[config.mk]
export PLATFORM = asap7
export DESIGN_NAME = bus_requester
export DESIGN_NICKNAME = d
export VERILOG_FILES = /design/src/rtl/gbus_pkg.sv /design/src/rtl/gbus_sync_fifo.sv /design/src/rtl/bus_requester.sv
export SDC_FILE = /design/constraint.sdc
export NUM_CORES = 1
export LEC_CHECK = 0
export BUFFER_PORTS_ARGS = -buffer_cell BUFx2_ASAP7_75t_R
export CAP_MARGIN = 20
export CORE_AREA = 2 2 27.7 27.9
export CORNER = BC
export CTS_CLUSTER_SIZE = 8
export DETAILED_ROUTE_END_ITERATION = 16
export DIE_AREA = 0 0 29.7 29.9
export PLACE_DENSITY_LB_ADDON = 0.3
export SYNTH_ARGS = -nofsm -noshare
export SYNTH_HDL_FRONTEND = slang
export SYNTH_SLANG_ARGS = --single-unit
[constraint.sdc]
# times in ps, capacitances in fF
create_clock -name clk -period 237 [get_ports clk]
set_clock_uncertainty 10 [all_clocks]
set_input_delay 35.55 -clock clk [delete_from_list [all_inputs] [get_ports clk]]
set_output_delay 35.55 -clock clk [all_outputs]
set_load 1 [all_outputs]
[src/rtl/gbus_pkg.sv]
// Shared bus packet definitions: field widths, the packed packet layout and the idle sentinel.
package gbus_pkg;

    localparam int BUS_DATA_WIDTH       = 32;
    localparam int HEAD_SRAM_BIAS_WIDTH = 2;
    localparam int BUS_CORE_ADDR_WIDTH  = 4;
    localparam int BUS_CMEM_ADDR_WIDTH  = 13;
    localparam int BUS_PACKET_WIDTH     = BUS_DATA_WIDTH + HEAD_SRAM_BIAS_WIDTH
                                        + BUS_CORE_ADDR_WIDTH + BUS_CMEM_ADDR_WIDTH;

    typedef struct packed {
        logic [BUS_DATA_WIDTH-1:0]       data;
        logic [HEAD_SRAM_BIAS_WIDTH-1:0] head_bias;
        logic [BUS_CORE_ADDR_WIDTH-1:0]  core_addr;
        logic [BUS_CMEM_ADDR_WIDTH-1:0]  cmem_addr;
    } bus_packet_t;

    localparam logic [BUS_CORE_ADDR_WIDTH-1:0] IDLE_CORE_ADDR = 4'hF;

    // An all-ones core address never names a real core, so the bus controller reads it as "no packet".
    localparam bus_packet_t IDLE_PACKET = '{
        data:      '0,
        head_bias: '0,
        core_addr: IDLE_CORE_ADDR,
        cmem_addr: '0
    };

endpackage

[src/rtl/gbus_sync_fifo.sv]
// Single-clock FIFO with separate occupancy counter; a push into a full queue is dropped even when a pop coincides.
module gbus_sync_fifo #(
    parameter int DEPTH = 4,
    parameter int WIDTH = 51,
    localparam int AW = $clog2(DEPTH),
    localparam int CW = AW + 1
) (
    input  logic             clk,
    input  logic             rst_n,
    input  logic             push,
    input  logic             pop,
    input  logic [WIDTH-1:0] din,
    output logic [WIDTH-1:0] dout,
    output logic             full,
    output logic             empty,
    output logic [CW-1:0]    count
);

    logic [WIDTH-1:0] mem [DEPTH];
    logic [AW-1:0]    wr_ptr;
    logic [AW-1:0]    rd_ptr;
    logic             push_ok;
    logic             pop_ok;

    assign full    = (count == CW'(DEPTH));
    assign empty   = (count == '0);
    assign push_ok = push && !full;
    assign pop_ok  = pop && !empty;
    assign dout    = mem[rd_ptr];

    // Pointers wrap naturally because DEPTH is a power of two.
    always_ff @(posedge clk or negedge rst_n) begin
        if (!rst_n) begin
            wr_ptr <= '0;
            rd_ptr <= '0;
            count  <= '0;
        end else begin
            if (push_ok) wr_ptr <= wr_ptr + 1'b1;
            if (pop_ok)  rd_ptr <= rd_ptr + 1'b1;
            case ({push_ok, pop_ok})
                2'b10:   count <= count + 1'b1;
                2'b01:   count <= count - 1'b1;
                default: count <= count;
            endcase
        end
    end

    always_ff @(posedge clk) begin
        if (push_ok) mem[wr_ptr] <= din;
    end

endmodule

[src/rtl/bus_requester.sv]
// Queues core packets and presents one per arbiter grant for exactly one cycle, idle sentinel otherwise.
// Optional BUS_REQUESTER_PKT_CNT_EN adds a 16-bit wrapping count of presented packets.
module bus_requester
    import gbus_pkg::*;
#(
    parameter int FIFO_DEPTH = 4
) (
    input  logic                            clk,
    input  logic                            rst_n,
    input  logic                            wr_en,
    input  logic [BUS_DATA_WIDTH-1:0]       wr_data,
    input  logic [HEAD_SRAM_BIAS_WIDTH-1:0] wr_head_bias,
    input  logic [BUS_CORE_ADDR_WIDTH-1:0]  wr_core_addr,
    input  logic [BUS_CMEM_ADDR_WIDTH-1:0]  wr_cmem_addr,
    output logic                            full,
    output logic                            empty,
    output logic                            overflow,
    output logic                            bus_req,
    input  logic                            bus_grant,
`ifdef BUS_REQUESTER_PKT_CNT_EN
    output logic [15:0]                     pkt_cnt,
`endif
    output bus_packet_t                     out_bus_packet
);

    localparam int CW = $clog2(FIFO_DEPTH) + 1;

    bus_packet_t in_pkt;
    bus_packet_t head_pkt;
    logic        pop;
    logic [CW-1:0] count;
    logic        count_unused;

    assign in_pkt = '{
        data:      wr_data,
        head_bias: wr_head_bias,
        core_addr: wr_core_addr,
        cmem_addr: wr_cmem_addr
    };

    assign pop          = bus_grant && !empty;
    assign bus_req      = !empty;
    assign count_unused = ^count;

    gbus_sync_fifo #(
        .DEPTH (FIFO_DEPTH),
        .WIDTH (BUS_PACKET_WIDTH)
    ) u_fifo (
        .clk   (clk),
        .rst_n (rst_n),
        .push  (wr_en),
        .pop   (pop),
        .din   (in_pkt),
        .dout  (head_pkt),
        .full  (full),
        .empty (empty),
        .count (count)
    );

    // Presentation register: the head appears the cycle after a qualifying grant, else the sentinel.
    always_ff @(posedge clk or negedge rst_n) begin
        if (!rst_n) begin
            out_bus_packet <= IDLE_PACKET;
        end else if (pop) begin
            out_bus_packet <= head_pkt;
        end else begin
            out_bus_packet <= IDLE_PACKET;
        end
    end

    // Sticky until reset: any write attempted while full is lost.
    always_ff @(posedge clk or negedge rst_n) begin
        if (!rst_n) begin
            overflow <= 1'b0;
        end else if (wr_en && full) begin
            overflow <= 1'b1;
        end
    end

`ifdef BUS_REQUESTER_PKT_CNT_EN
    always_ff @(posedge clk or negedge rst_n) begin
        if (!rst_n) begin
            pkt_cnt <= '0;
        end else if (pop) begin
            pkt_cnt <= pkt_cnt + 16'd1;
        end
    end
`endif

endmodule

==> summary.txt, run 1 <==
Clock latency on the worst-skew pair -> 70 ps
Final Cell Area -> 206.3 um^2
GR Util M4 -> 0.01682
First-pass GRT wire length -> 5865 um
Worst Hold Path Cells -> 4
DRT Pass-1 Iters -> 4
Core area -> 656.5 um^2
Die width -> 29.70 um
Most frequent cell on the critical path -> BUFx6f
I/O pin cnt -> 110
Synth warn -> 1
Post-DP Area -> 176.1 um^2
# DRC -> 0
Sequential area share after synthesis -> 0.5013
Worst setup EP type -> flip-flop
Mapped cell area -> 163.3 um^2
Worst-path clk slew -> 8 ps
Chip Height -> 29.90 um
Sw Pwr -> 3.131 mW
Seq pwr share -> 0.368
Maximum clock path buffer count -> 3
# fillers -> 3137
Routed Antenna Nets -> 0
GRT overflow -> 0
Via/cell ratio -> 6.115
Root Driver -> BUFx8
Unrepaired setup endpoints after global routing -> false
Vias in the first global route -> 10910
Leakage -> 117.1 nW
Finish-stage setup viols -> 3
# clock sinks -> 263
Syn Area/Cell -> 0.1343 um^2
Nets -> 1637
GR Util All Layers -> 0.05136
Maximum fanout along the worst path -> 49
DIE AREA -> 888.0 um^2
Reg2reg path depth -> 8
Share of layout cells above drive strength 1 -> 0.3706
Vias -> 11290
Worst path arrival time -> 289 ps
Diodes inserted -> 0
Crit path buffers/inverters -> 4
Peak Freq -> 4200 MHz
Drt initial violations -> 267
Startpoint types -> flip-flop
PortBufs -> 109
CP Depth -> 8
Final worst-path cycle share -> 1.005
Combinational fraction of design power -> 0.396
M2 global-route usage -> 0.1162
Slew Limit Headroom -> 0.5694
Area growth, synth to finish -> 26.34%
Fin worst setup slack -> -1.117 ps
Crit Path Class -> flip-flop to flip-flop
Pin count of the biggest net entering global routing -> 61
Worst vdd ir -> 0.01074 V
Wire per inst -> 2.065 um
Min-delay worst type -> primary input to flip-flop
Tmin final -> 238.1 ps
GR peak layer -> M2
Drt total wl -> 3812 um
Crit path largest cell delay -> 48 ps
Maxcap violations -> 0
CTS tree -> done
CP top delay family -> buffers and inverters
CP Data Required Time -> 287 ps
#FFs+latches synth -> 263
Final Hold Fails -> 0
Detailed placement HPWL -> 2429 um
Final TNS setup -> -1.659 ps
Total CTS buffers -> 38
Internal power -> 6.817 mW
Starting Density -> 0.2487
Failing checks -> negative setup slack
Std-Cell Rows -> 95
Global-route M3 utilization -> 0.1053
Synth cell types -> 26
Status -> complete, but fails checks
Max-slew violation count -> 0
Crit-path slowest cell -> DFFASRHQNx1
Synth Instances -> 1216
Crit-path cells -> NAND2x2, BUFx3, BUFx6f, OA211x2, BUFx6f, NOR2x1, AO21x1, BUFx2
Gp weighted congestion -> 0.5223
Sw Share -> 0.3147
Pwr Density -> 48220 nW/um^2
CTS H-Tree Depth -> 2
Clock Power Share -> 0.236
Worst slew pin tran -> 137.8 ps
-- cell usage after synthesis --
cell	n	area, um^2
AND2x2	1	0.08748
AND2x4	1	0.1458
AND3x1	54	4.724
AO21x1	204	17.85
AO32x1	1	0.1166
BUFx12f	2	0.5249
BUFx2	48	3.499
BUFx3	21	1.837
BUFx4f	9	1.050
BUFx6f	13	1.895
DFFASRHQNx1	59	22.37
DFFHQNx1	204	59.49
INVx1	162	7.086
NAND2x1	106	9.273
NAND2x2	2	0.2916
NOR2x1	154	13.47
NOR3x1	1	0.1604
OA211x2	107	12.48
OA21x2	50	5.103
OAI21x1	2	0.2333
OR2x2	2	0.1750
OR3x1	5	0.4374
OR4x1	2	0.2041
OR5x1	1	0.1166
TIEHIx1	1	0.04374
XNOR2x2	4	0.6415
-- power groups by stage --
stage | sequential, mW | combinational [mW] | clock, mW
6_report | 3.66 | 3.94 | 2.35
5_1_grt | 3.71 | 4.16 | 2.45
4_1_cts | 3.67 | 3.96 | 2.38
3_5_place_dp | 3.70 | 3.66 | 0
3_3_place_gp | 3.71 | 3.64 | 0
2_1_floorplan | 3.65 | 3.20 | 0
-- worst min-delay path, delay by kind of cell --
| family | cells | cell delay [ps] |
|---|---|---|
| buffers and inverters | 3 | 47 |
| AO/OA/AOI/OAI | 1 | 14 |
-- cell families after synthesis --
family / after synthesis / synth area share
AO/OA/AOI/OAI: 364 / 0.2191
XOR/XNOR: 4 / 0.003929
buffers and inverters: 255 / 0.09732
flip-flops: 263 / 0.5013
other: 1 / 0.0002679
AND/OR/NAND/NOR: 329 / 0.1781
-- cell type report --
class	count	area (um^2)	share of cell area
clock buffers	64	13.60	0.06594
clock inverters	2	0.5832	0.002827
inverters	162	7.100	0.03442
multi-input cells	697	65.57	0.3178
flip-flops and latches	263	81.85	0.3967
well taps	238	6.940	0.03364
tie cells	59	2.581	0.01251
repair buffers	361	28.08	0.1361
-- flip-flops by register name, indices dropped and copies added, names as in the netlist --
name,flops
overflow,1
out_bus_packet,51
u_fifo.mem,204
u_fifo.count,3
u_fifo.rd_ptr,2
u_fifo.wr_ptr,2
-- worst paths after layout --
path                       slack (ps)                  to         startpoint
max                                -1   u_fifo.mem[0][17]    u_fifo.count[0]
min                                 6            overflow              wr_en
max reg2reg                        -1   u_fifo.mem[0][17]    u_fifo.count[0]
min reg2reg                        35   u_fifo.mem[1][42]  u_fifo.mem[1][42]
max in group asynchronous         161  out_bus_packet[16]              rst_n
min in group asynchronous          12  out_bus_packet[47]              rst_n
-- stage by stage --
stage	total power, mW	hold WS (ps)	setup WS [ps]	std cells	util
floorplan	6.843	-0.2417	52.44	1274	-
global placement	7.349	33.58	15.23	1564	0.2682
detailed placement	7.361	33.47	14.83	1564	0.2682
CTS	10.01	0.4583	4.121	1844	0.3137
global route	10.32	2.279	1.017	1846	0.3142
finish	9.948	6.322	-1.117	1846	0.3142
-- timing repair --
item                                    CTS  global route
hold buffers                            211             0
setup buffers                             3             2
pin swaps                                 1             0
endpoints found under the setup margin    2            16
resized for setup                         0             3
cloned                                    0             0
hold endpoints to repair                242             0
-- per-layer routing --
layer  part of all wire  up-vias  routed length (um)
M1                    -     4629                   -
M2                 0.42     6120                1593
M3                 0.49      415                1849
M4                0.068      124                 261
M5                0.028        0                 107
M6                    0        0                   0
M7                    0        -                   0
-- placed cells by master (no fill, tap or decap), types with 50 or more instances in the layout --
master,synthesis,routed
BUFx2,48,345
AND3x1,54,54
OA21x2,50,50
NAND2x1,106,106
OA211x2,107,107
NOR2x1,154,153
DFFASRHQNx1,59,59
TIEHIx1,1,59
AO21x1,204,204
DFFHQNx1,204,204
INVx1,162,161
Power figures use the tool's default switching activity.
==> run 2, diff against run 1 <==
--- a/config.mk
+++ b/config.mk
@@ -5,10 +5,12 @@
 export SDC_FILE = /design/constraint.sdc
 export NUM_CORES = 1
 export LEC_CHECK = 0
+export ABC_AREA = 1
 export BUFFER_PORTS_ARGS = -buffer_cell BUFx2_ASAP7_75t_R
 export CAP_MARGIN = 20
 export CORE_AREA = 2 2 27.7 27.9
 export CORNER = BC
+export CTS_BUF_LIST = BUFx2_ASAP7_75t_R
 export CTS_CLUSTER_SIZE = 8
 export DETAILED_ROUTE_END_ITERATION = 16
 export DIE_AREA = 0 0 29.7 29.9
==> run 2 against run 1 <==
Compared with the run above: die area unchanged; global-route usage up 0.22 points; fmax up 1.0%; flip-flop and latch count unchanged; non-clock buffer count up 16; register-to-register slack better by 2 ps; utilization down 0.89 points; the run now ends clean; synthesized area down 0.40%; cell area down 2.8%; combinational power up 5%; critical path depth up 1.
==> summary.txt, run 2 <==
Synth area leaders -> DFFHQNx1 (37%), AO21x1 (16%), DFFASRHQNx1 (14%), OAI21x1 (7.8%), OA21x2 (5.9%) (was DFFHQNx1 (36%), DFFASRHQNx1 (14%), AO21x1 (11%), NOR2x1 (8.3%), OA211x2 (7.6%))
Cell taking the most area after synthesis -> DFFHQNx1 (unchanged)
Area of the multi-input gates -> 68.35 um^2 (was 65.57 um^2)
Reg2reg path depth -> 9 (was 8)
CP top delay family -> buffers and inverters (unchanged)
Status -> complete, no violations (was complete, but fails checks)
Drt total wl -> 3963 um (was 3812 um)
Vias -> 11620 (was 11290)
Pwr Density -> 43300 nW/um^2 (was 48220 nW/um^2)
Clock Power Share -> 0.120 (was 0.236)
Finish-stage setup viols -> 0 (was 3)
Total CTS buffers -> 46 (was 38)
Commonest cells after routing, fill and taps aside -> BUFx2 (410), AO21x1 (302), DFFHQNx1 (204) (was BUFx2 (345), AO21x1 (204), DFFHQNx1 (204))
Sequential area share after synthesis -> 0.5033 (was 0.5013)
Worst setup EP type -> flip-flop (unchanged)
Sw Pwr -> 3.155 mW (was 3.131 mW)
Share of layout cells above drive strength 1 -> 0.3690 (was 0.3706)
Routed length on M3 -> 1902 um (was 1849 um)
Synth cell count leaders -> AO21x1 (302), DFFHQNx1 (204), INVx1 (122) (was AO21x1 (204), DFFHQNx1 (204), INVx1 (162))
Routed Antenna Nets -> 0 (unchanged)
Mapped cell area -> 162.6 um^2 (was 163.3 um^2)
Cell Count, Final, Fillers Out -> 1837 (was 1846)
Commonest non-fill, non-tap cell in the layout -> BUFx2 (unchanged)
CTS H-Tree Depth -> 2 (unchanged)
Leakage -> 100.5 nW (was 117.1 nW)
Final TNS setup -> 0 ps (was -1.659 ps)
# clock sinks -> 263 (unchanged)
Synth async-reset ratio -> 0.2243 (unchanged)
Final Hold Fails -> 0 (unchanged)
Syn Area/Cell -> 0.1385 um^2 (was 0.1343 um^2)
Core area -> 656.5 um^2 (unchanged)
Register Area -> 81.85 um^2 (unchanged)
PortBufs -> 109 (unchanged)
Clock latency on the worst-skew pair -> 75 ps (was 70 ps)
Crit-path slowest cell -> DFFASRHQNx1 (unchanged)
Crit Path Class -> flip-flop to flip-flop (unchanged)
Reg2Reg Setup Slack -> 1 ps (was -1 ps)
Slew Limit Headroom -> 0.6525 (was 0.5694)
DRT Pass-1 Iters -> 4 (unchanged)
Peak Freq -> 4242 MHz (was 4200 MHz)
Worst vdd ir -> 0.01067 V (was 0.01074 V)
Wire per inst -> 2.157 um (was 2.065 um)
Std-Cell Rows -> 95 (unchanged)
Gp weighted congestion -> 0.5219 (was 0.5223)
Seq pwr share -> 0.404 (was 0.368)
# fillers -> 3250 (was 3137)
Final worst-path cycle share -> 0.9947 (was 1.005)
Via/cell ratio -> 6.327 (was 6.115)
# DRC -> 0 (unchanged)
Post-layout util -> 0.3054 (was 0.3142)
CTS tree -> done (unchanged)
Synth warn -> 1 (unchanged)
Root Driver -> BUFx2 (was BUFx8)
Pin count of the biggest net entering global routing -> 96 (was 61)
Post-synth top flop -> DFFHQNx1 (unchanged)
Chip Height -> 29.90 um (unchanged)
Worst path arrival time -> 291 ps (was 289 ps)
Diodes inserted -> 0 (unchanged)
GRT overflow -> 0 (unchanged)
Vias in the first global route -> 11190 (was 10910)
Area growth, synth to finish -> 23.27% (was 26.34%)
M2 wire length -> 1643 um (was 1593 um)
Cells after DPL -> 1520 (was 1564)
CP Data Required Time -> 292 ps (was 287 ps)
Min-delay worst type -> primary input to flip-flop (unchanged)
Unrepaired setup endpoints after global routing -> true (was false)
Max reg flops -> 204 (unchanged)
Hold path start -> wr_core_addr[0] (was wr_en)
Worst R2R End -> u_fifo.mem[2][8] (was u_fifo.mem[0][17])
First-pass GRT wire length -> 6149 um (was 5865 um)
Worst Setup SP -> u_fifo.count[0] (unchanged)
DR WL M4 -> 280 um (was 261 um)
Worst-path clk slew -> 19 ps (was 8 ps)
Detailed placement HPWL -> 2484 um (was 2429 um)
Crit path largest cell delay -> 52 ps (was 48 ps)
R2R Path Start -> u_fifo.count[0] (unchanged)
Worst slew pin tran -> 111.2 ps (was 137.8 ps)
Internal power -> 5.526 mW (was 6.817 mW)
Crit path buffers/inverters -> 4 (unchanged)
Area share of the largest cell type after synthesis -> 0.3658 (was 0.3643)
GR Util All Layers -> 0.05355 (was 0.05136)
Startpoint types -> flip-flop (unchanged)
Max-slew violation count -> 0 (unchanged)
Crit-path cells -> NAND2x2, BUFx6f, OAI21x1, INVx2, NAND2x2, BUFx6f, NAND2x1, OA21x2, BUFx2 (was NAND2x2, BUFx3, BUFx6f, OA211x2, BUFx6f, NOR2x1, AO21x1, BUFx2)
Most flop-heavy register -> u_fifo.mem (unchanged)
Sw Share -> 0.3634 (was 0.3147)
Maximum clock path buffer count -> 3 (unchanged)
Drt initial violations -> 117 (was 267)
Maximum fanout along the worst path -> 34 (was 49)
Nets -> 1620 (was 1637)
Synth Instances -> 1174 (was 1216)
Worst Hold Path Cells -> 6 (was 4)
Hold_ws -> 9.827 ps (was 6.322 ps)
DIE AREA -> 888.0 um^2 (unchanged)
Die width -> 29.70 um (unchanged)
Combinational fraction of design power -> 0.476 (was 0.396)
Total power -> 8.680 mW (was 9.948 mW)
#FFs+latches synth -> 263 (unchanged)
Most frequent cell after synthesis -> AO21x1
Synth cell types -> 21 (was 26)
Starting Density -> 0.2477 (was 0.2487)
Biggest regs -> u_fifo.mem: 204 flops, out_bus_packet: 51 flops, u_fifo.count: 3 flops (unchanged)
Hold EP -> u_fifo.mem[0][13] (was overflow)
Maxcap violations -> 0 (unchanged)
Tmin final -> 235.7 ps (was 238.1 ps)
I/O pin cnt -> 110 (unchanged)
==> run 2: cell types whose count changed in the layout (fill, tap and decap cells not counted), sizes merged, moves of 41 or more <==
| cell | change |
|---|---|
| OAI21 | +107 |
| NOR2 | -142 |
| AND3 | -53 |
| OA21 | +44 |
| OA211 | -107 |
| AO21 | +98 |
| AOI21 | +41 |
==> run 2: power by group through the flow <==
stage,logic (mW),registers (mW),clock network (mW)
finish,4.13,3.51,1.04
global route,4.37,3.55,1.13
CTS,4.13,3.51,1.07
detailed placement,3.97,3.58,0
global placement,3.95,3.57,0
floorplan,3.46,3.53,0
==> run 2: per-stage QoR <==
| stage | area, um^2 | setup WS, ps |
|---|---|---|
| 6_report | 200.5 | 1.258 |
| 4_1_cts | 199.2 | 0.3065 |
| 2_1_floorplan | 165.2 | 20.54 |
| 3_3_place_gp | 176.6 | 16.88 |
| 5_1_grt | 200.5 | -3.586 |
| 3_5_place_dp | 176.6 | 14.76 |
==> run 2: cell families (layout without fill, tap and decap cells) <==
family                 Yosys count  count (layout)  synth area share
AO/OA/AOI/OAI                  555             555            0.3371
flip-flops                     263             263            0.5033
buffers and inverters          215             582           0.07943
AND/OR/NAND/NOR                133             133           0.07306
XOR/XNOR                         7               7          0.006903
other                            1              59         0.0002689
==> run 2: routing by layer <==
| metal | global-route usage | part of all wire | vias to the layer above |
|---|---|---|---|
| M7 | 0 | 0 | - |
| M6 | 0 | 0 | 0 |
| M5 | 0.01294 | 0.035 | 0 |
| M4 | 0.01828 | 0.071 | 128 |
| M3 | 0.1084 | 0.48 | 459 |
| M2 | 0.1207 | 0.41 | 6408 |
| M1 | - | - | 4628 |
==> run 2: repair_timing <==
item / 4_1_cts / 5_1_grt
setup buffers: 2 / 5
pin swaps: 1 / 12
endpoints found under the hold margin: 315 / 1
hold buffers: 227 / 1
resized for setup: 0 / 16
endpoints found under the setup margin: 2 / 87
==> run 2: how the worst max path moves through the flow <==
stage	endpoint	slack [ps]	depth (start not counted)
2_1_floorplan	u_fifo.mem[0][21]	21	8
4_1_cts	bus_req	0.3	4
3_3_place_gp	u_fifo.mem[2][23]	17	7
5_1_grt	u_fifo.mem[2][23]	-4	8
6_report	u_fifo.mem[2][8]	1	9
3_5_place_dp	u_fifo.mem[2][29]	15	7
==> run 2: worst reg2reg max path: stages (launching register included) <==
cell	delay, ps
DFFASRHQNx1	52
NAND2x2	18
BUFx6f	17
OAI21x1	16
INVx2	19
NAND2x2	13
BUFx6f	21
NAND2x1	32
OA21x2	17
BUFx2	13
==> run 2: layout make-up <==
cell class	count	area share
clock buffer	74	0.02691
clock inverter	8	0.002400
timing repair buffer	377	0.1468
tap	238	0.03462
multi-input combinational	695	0.3409
inverter	123	0.02727
sequential	263	0.4083
tie	59	0.01287
==> run 3, diff against run 2 <==
--- a/config.mk
+++ b/config.mk
@@ -8,12 +8,12 @@
 export ABC_AREA = 1
 export BUFFER_PORTS_ARGS = -buffer_cell BUFx2_ASAP7_75t_R
 export CAP_MARGIN = 20
-export CORE_AREA = 2 2 27.7 27.9
+export CORE_AREA = 1 1 26.7 26.9
 export CORNER = BC
 export CTS_BUF_LIST = BUFx2_ASAP7_75t_R
 export CTS_CLUSTER_SIZE = 8
 export DETAILED_ROUTE_END_ITERATION = 16
-export DIE_AREA = 0 0 29.7 29.9
+export DIE_AREA = 0 0 27.7 27.9
 export PLACE_DENSITY_LB_ADDON = 0.3
 export SYNTH_ARGS = -nofsm -noshare
 export SYNTH_HDL_FRONTEND = slang
==> run 3 against run 2 <==
Compared with the run above: wire length decreased by 0.68%; fmax increased by 1.9%; sequential share of layout area decreased by 0.75 points; critical path type unchanged; critical endpoint is now u_fifo.mem[0][32]; highest routed layer unchanged.
==> summary.txt, run 3 (same netlist as run 2, synthesis figures left out) <==
Status -> complete, no violations (unchanged)
Share of layout cells above drive strength 1 -> 0.3860 (was 0.3690)
PortBufs -> 109 (unchanged)
Leakage -> 103.1 nW (was 100.5 nW)
Diodes inserted -> 0 (unchanged)
Final Hold Fails -> 0 (unchanged)
Wire per inst -> 2.081 um (was 2.157 um)
Worst setup EP type -> flip-flop (unchanged)
Total CTS buffers -> 49 (was 46)
Seq pwr share -> 0.394 (was 0.404)
Tmin final -> 231.3 ps (was 235.7 ps)
# clock sinks -> 263 (unchanged)
Min-delay worst type -> primary input to flip-flop (unchanged)
Crit path buffers/inverters -> 3 (was 4)
Max reg flops -> 204 (unchanged)
Worst-path clk slew -> 19 ps (about the same)
Combinational fraction of design power -> 0.482 (was 0.476)
Final worst-path cycle share -> 0.9758 (was 0.9947)
Crit path largest cell delay -> 51 ps (was 52 ps)
Pin count of the biggest net entering global routing -> 96 (unchanged)
Biggest regs -> u_fifo.mem: 204 flops, out_bus_packet: 51 flops, u_fifo.count: 3 flops (unchanged)
Commonest cells after routing, fill and taps aside -> BUFx2 (454), AO21x1 (302), DFFHQNx1 (204) (was BUFx2 (410), AO21x1 (302), DFFHQNx1 (204))
Clock latency on the worst-skew pair -> 76 ps (was 75 ps)
Starting Density -> 0.2472 (was 0.2477)
Final Cell Area -> 204.2 um^2 (was 200.5 um^2)
Area growth, synth to finish -> 25.58% (was 23.27%)
Sw Share -> 0.3593 (was 0.3634)
Finish-stage setup viols -> 0 (unchanged)
Root Driver -> BUFx2 (unchanged)
Nets -> 1669 (was 1620)
CP Data Required Time -> 292 ps (about the same)
Std-Cell Rows -> 95 (unchanged)
GR Util All Layers -> 0.06166 (was 0.05355)
Maximum clock path buffer count -> 3 (unchanged)
Most frequent cell on the critical path -> NAND2x2
Drt total wl -> 3936 um (was 3963 um)
I/O pin cnt -> 110 (unchanged)
Maxcap violations -> 0 (unchanged)
DRT Pass-1 Iters -> 4 (unchanged)
Detailed placement HPWL -> 2434 um (was 2484 um)
Core area -> 657.9 um^2 (was 656.5 um^2)
Clock Power Share -> 0.124 (was 0.120)
Via/cell ratio -> 6.252 (was 6.327)
Vias in the first global route -> 11490 (was 11190)
Die width -> 27.70 um (was 29.70 um)
Drt initial violations -> 210 (was 117)
Pwr Density -> 43630 nW/um^2 (was 43300 nW/um^2)
Internal power -> 5.710 mW (was 5.526 mW)
Post-DP Area -> 177.9 um^2 (was 176.6 um^2)
# DRC -> 0 (unchanged)
Pre-CTS worst setup slack -> 11.87 ps (was 14.76 ps)
Vias -> 11820 (was 11620)
Crit-path cells -> NAND2x2, OAI21x1, INVx2, NAND2x2, BUFx6f, NAND2x1, OA21x2, BUFx2 (was NAND2x2, BUFx6f, OAI21x1, INVx2, NAND2x2, BUFx6f, NAND2x1, OA21x2, BUFx2)
GRT overflow -> 0 (unchanged)
First-pass GRT wire length -> 6059 um (was 6149 um)
Startpoint types -> flip-flop (unchanged)
CTS tree -> done (unchanged)
Gp weighted congestion -> 0.5194 (was 0.5219)
Chip Height -> 27.90 um (was 29.90 um)
Commonest non-fill, non-tap cell in the layout -> BUFx2 (unchanged)
Peak Freq -> 4324 MHz (was 4242 MHz)
Unrepaired setup endpoints after global routing -> true (unchanged)
CTS H-Tree Depth -> 2 (unchanged)
Worst vdd ir -> 0.009284 V (was 0.01067 V)
Worst slew pin tran -> 114.7 ps (was 111.2 ps)
Sw Pwr -> 3.202 mW (was 3.155 mW)
Max-slew violation count -> 0 (unchanged)
Fin worst setup slack -> 5.727 ps (was 1.258 ps)
DIE AREA -> 772.8 um^2 (was 888.0 um^2)
Crit Path Class -> flip-flop to flip-flop (unchanged)
Slew Limit Headroom -> 0.6415 (was 0.6525)
Most flop-heavy register -> u_fifo.mem (unchanged)
Worst path arrival time -> 287 ps (was 291 ps)
Routed Antenna Nets -> 0 (unchanged)
Maximum fanout along the worst path -> 32 (was 34)
# fillers -> 3206 (was 3250)
CP top delay family -> buffers and inverters (unchanged)
Crit-path slowest cell -> DFFASRHQNx1 (unchanged)
[run 3: timing repair]
item	CTS	global route
pin swaps	1	2
hold buffers	261	3
hold endpoints to repair	277	9
setup buffers	4	3
resized for setup	1	2
setup endpoints to repair	3	34
[run 3: metal layers]
metal | share of wire | GRT usage | vias up | wire length, um
M5 | 0.032 | 0.01487 | 0 | 125
M7 | 0 | 0 | - | 0
M4 | 0.063 | 0.01762 | 135 | 249
M1 | - | - | 4731 | -
M3 | 0.49 | 0.1274 | 410 | 1930
M2 | 0.41 | 0.1399 | 6546 | 1631
M6 | 0 | 0 | 0 | 0
[run 3: cell type report]
type | instances | area (um^2) | share of cell area
inverters | 123 | 5.438 | 0.02663
tie cells | 59 | 2.581 | 0.01264
well taps | 238 | 6.940 | 0.03398
multi-input cells | 695 | 68.06 | 0.3332
repair buffers | 423 | 32.88 | 0.1610
clock inverters | 7 | 0.4374 | 0.002142
clock buffers | 83 | 6.051 | 0.02963
flip-flops and latches | 263 | 81.85 | 0.4008
[run 3: metrics by stage]
step / power [mW] / utilization / hold slack, ps / instances / TNS [ps]
4_1_cts: 8.966 / 0.3097 / 0.5645 / 1885 / 0
5_1_grt: 9.275 / 0.3104 / 0.9673 / 1891 / -11.27
3_3_place_gp: 7.575 / 0.2704 / 32.04 / 1531 / 0
3_5_place_dp: 7.602 / 0.2704 / 32.49 / 1531 / 0
6_report: 8.912 / 0.3104 / 10.79 / 1891 / 0
2_1_floorplan: 6.989 / - / -0.2417 / 1232 / 0
[run 3: worst paths after layout]
path	startpoint	end	slack, ps	depth (start not counted)
hold reg to reg	u_fifo.mem[3][50]	out_bus_packet[50]	32	2
setup / recovery	u_fifo.count[0]	u_fifo.mem[0][32]	6	8
setup reg to reg	u_fifo.count[0]	u_fifo.mem[0][32]	6	8
max in group asynchronous	rst_n	out_bus_packet[13]	131	6
min in group asynchronous	rst_n	out_bus_packet[26]	19	6
hold / removal	bus_grant	u_fifo.count[2]	11	6
[run 3: power groups by stage]
stage	registers (mW)	logic, mW	clock network [mW]
2_1_floorplan	3.53	3.46	0
3_3_place_gp	3.58	3.99	0
3_5_place_dp	3.59	4.01	0
4_1_cts	3.51	4.32	1.14
5_1_grt	3.55	4.52	1.21
6_report	3.51	4.30	1.11
[run 3: worst register-to-register path, stage by stage, from the launching register on]
cell	delay [ps]
DFFASRHQNx1	51
NAND2x2	20
OAI21x1	19
INVx2	19
NAND2x2	14
BUFx6f	21
NAND2x1	38
OA21x2	17
BUFx2	13
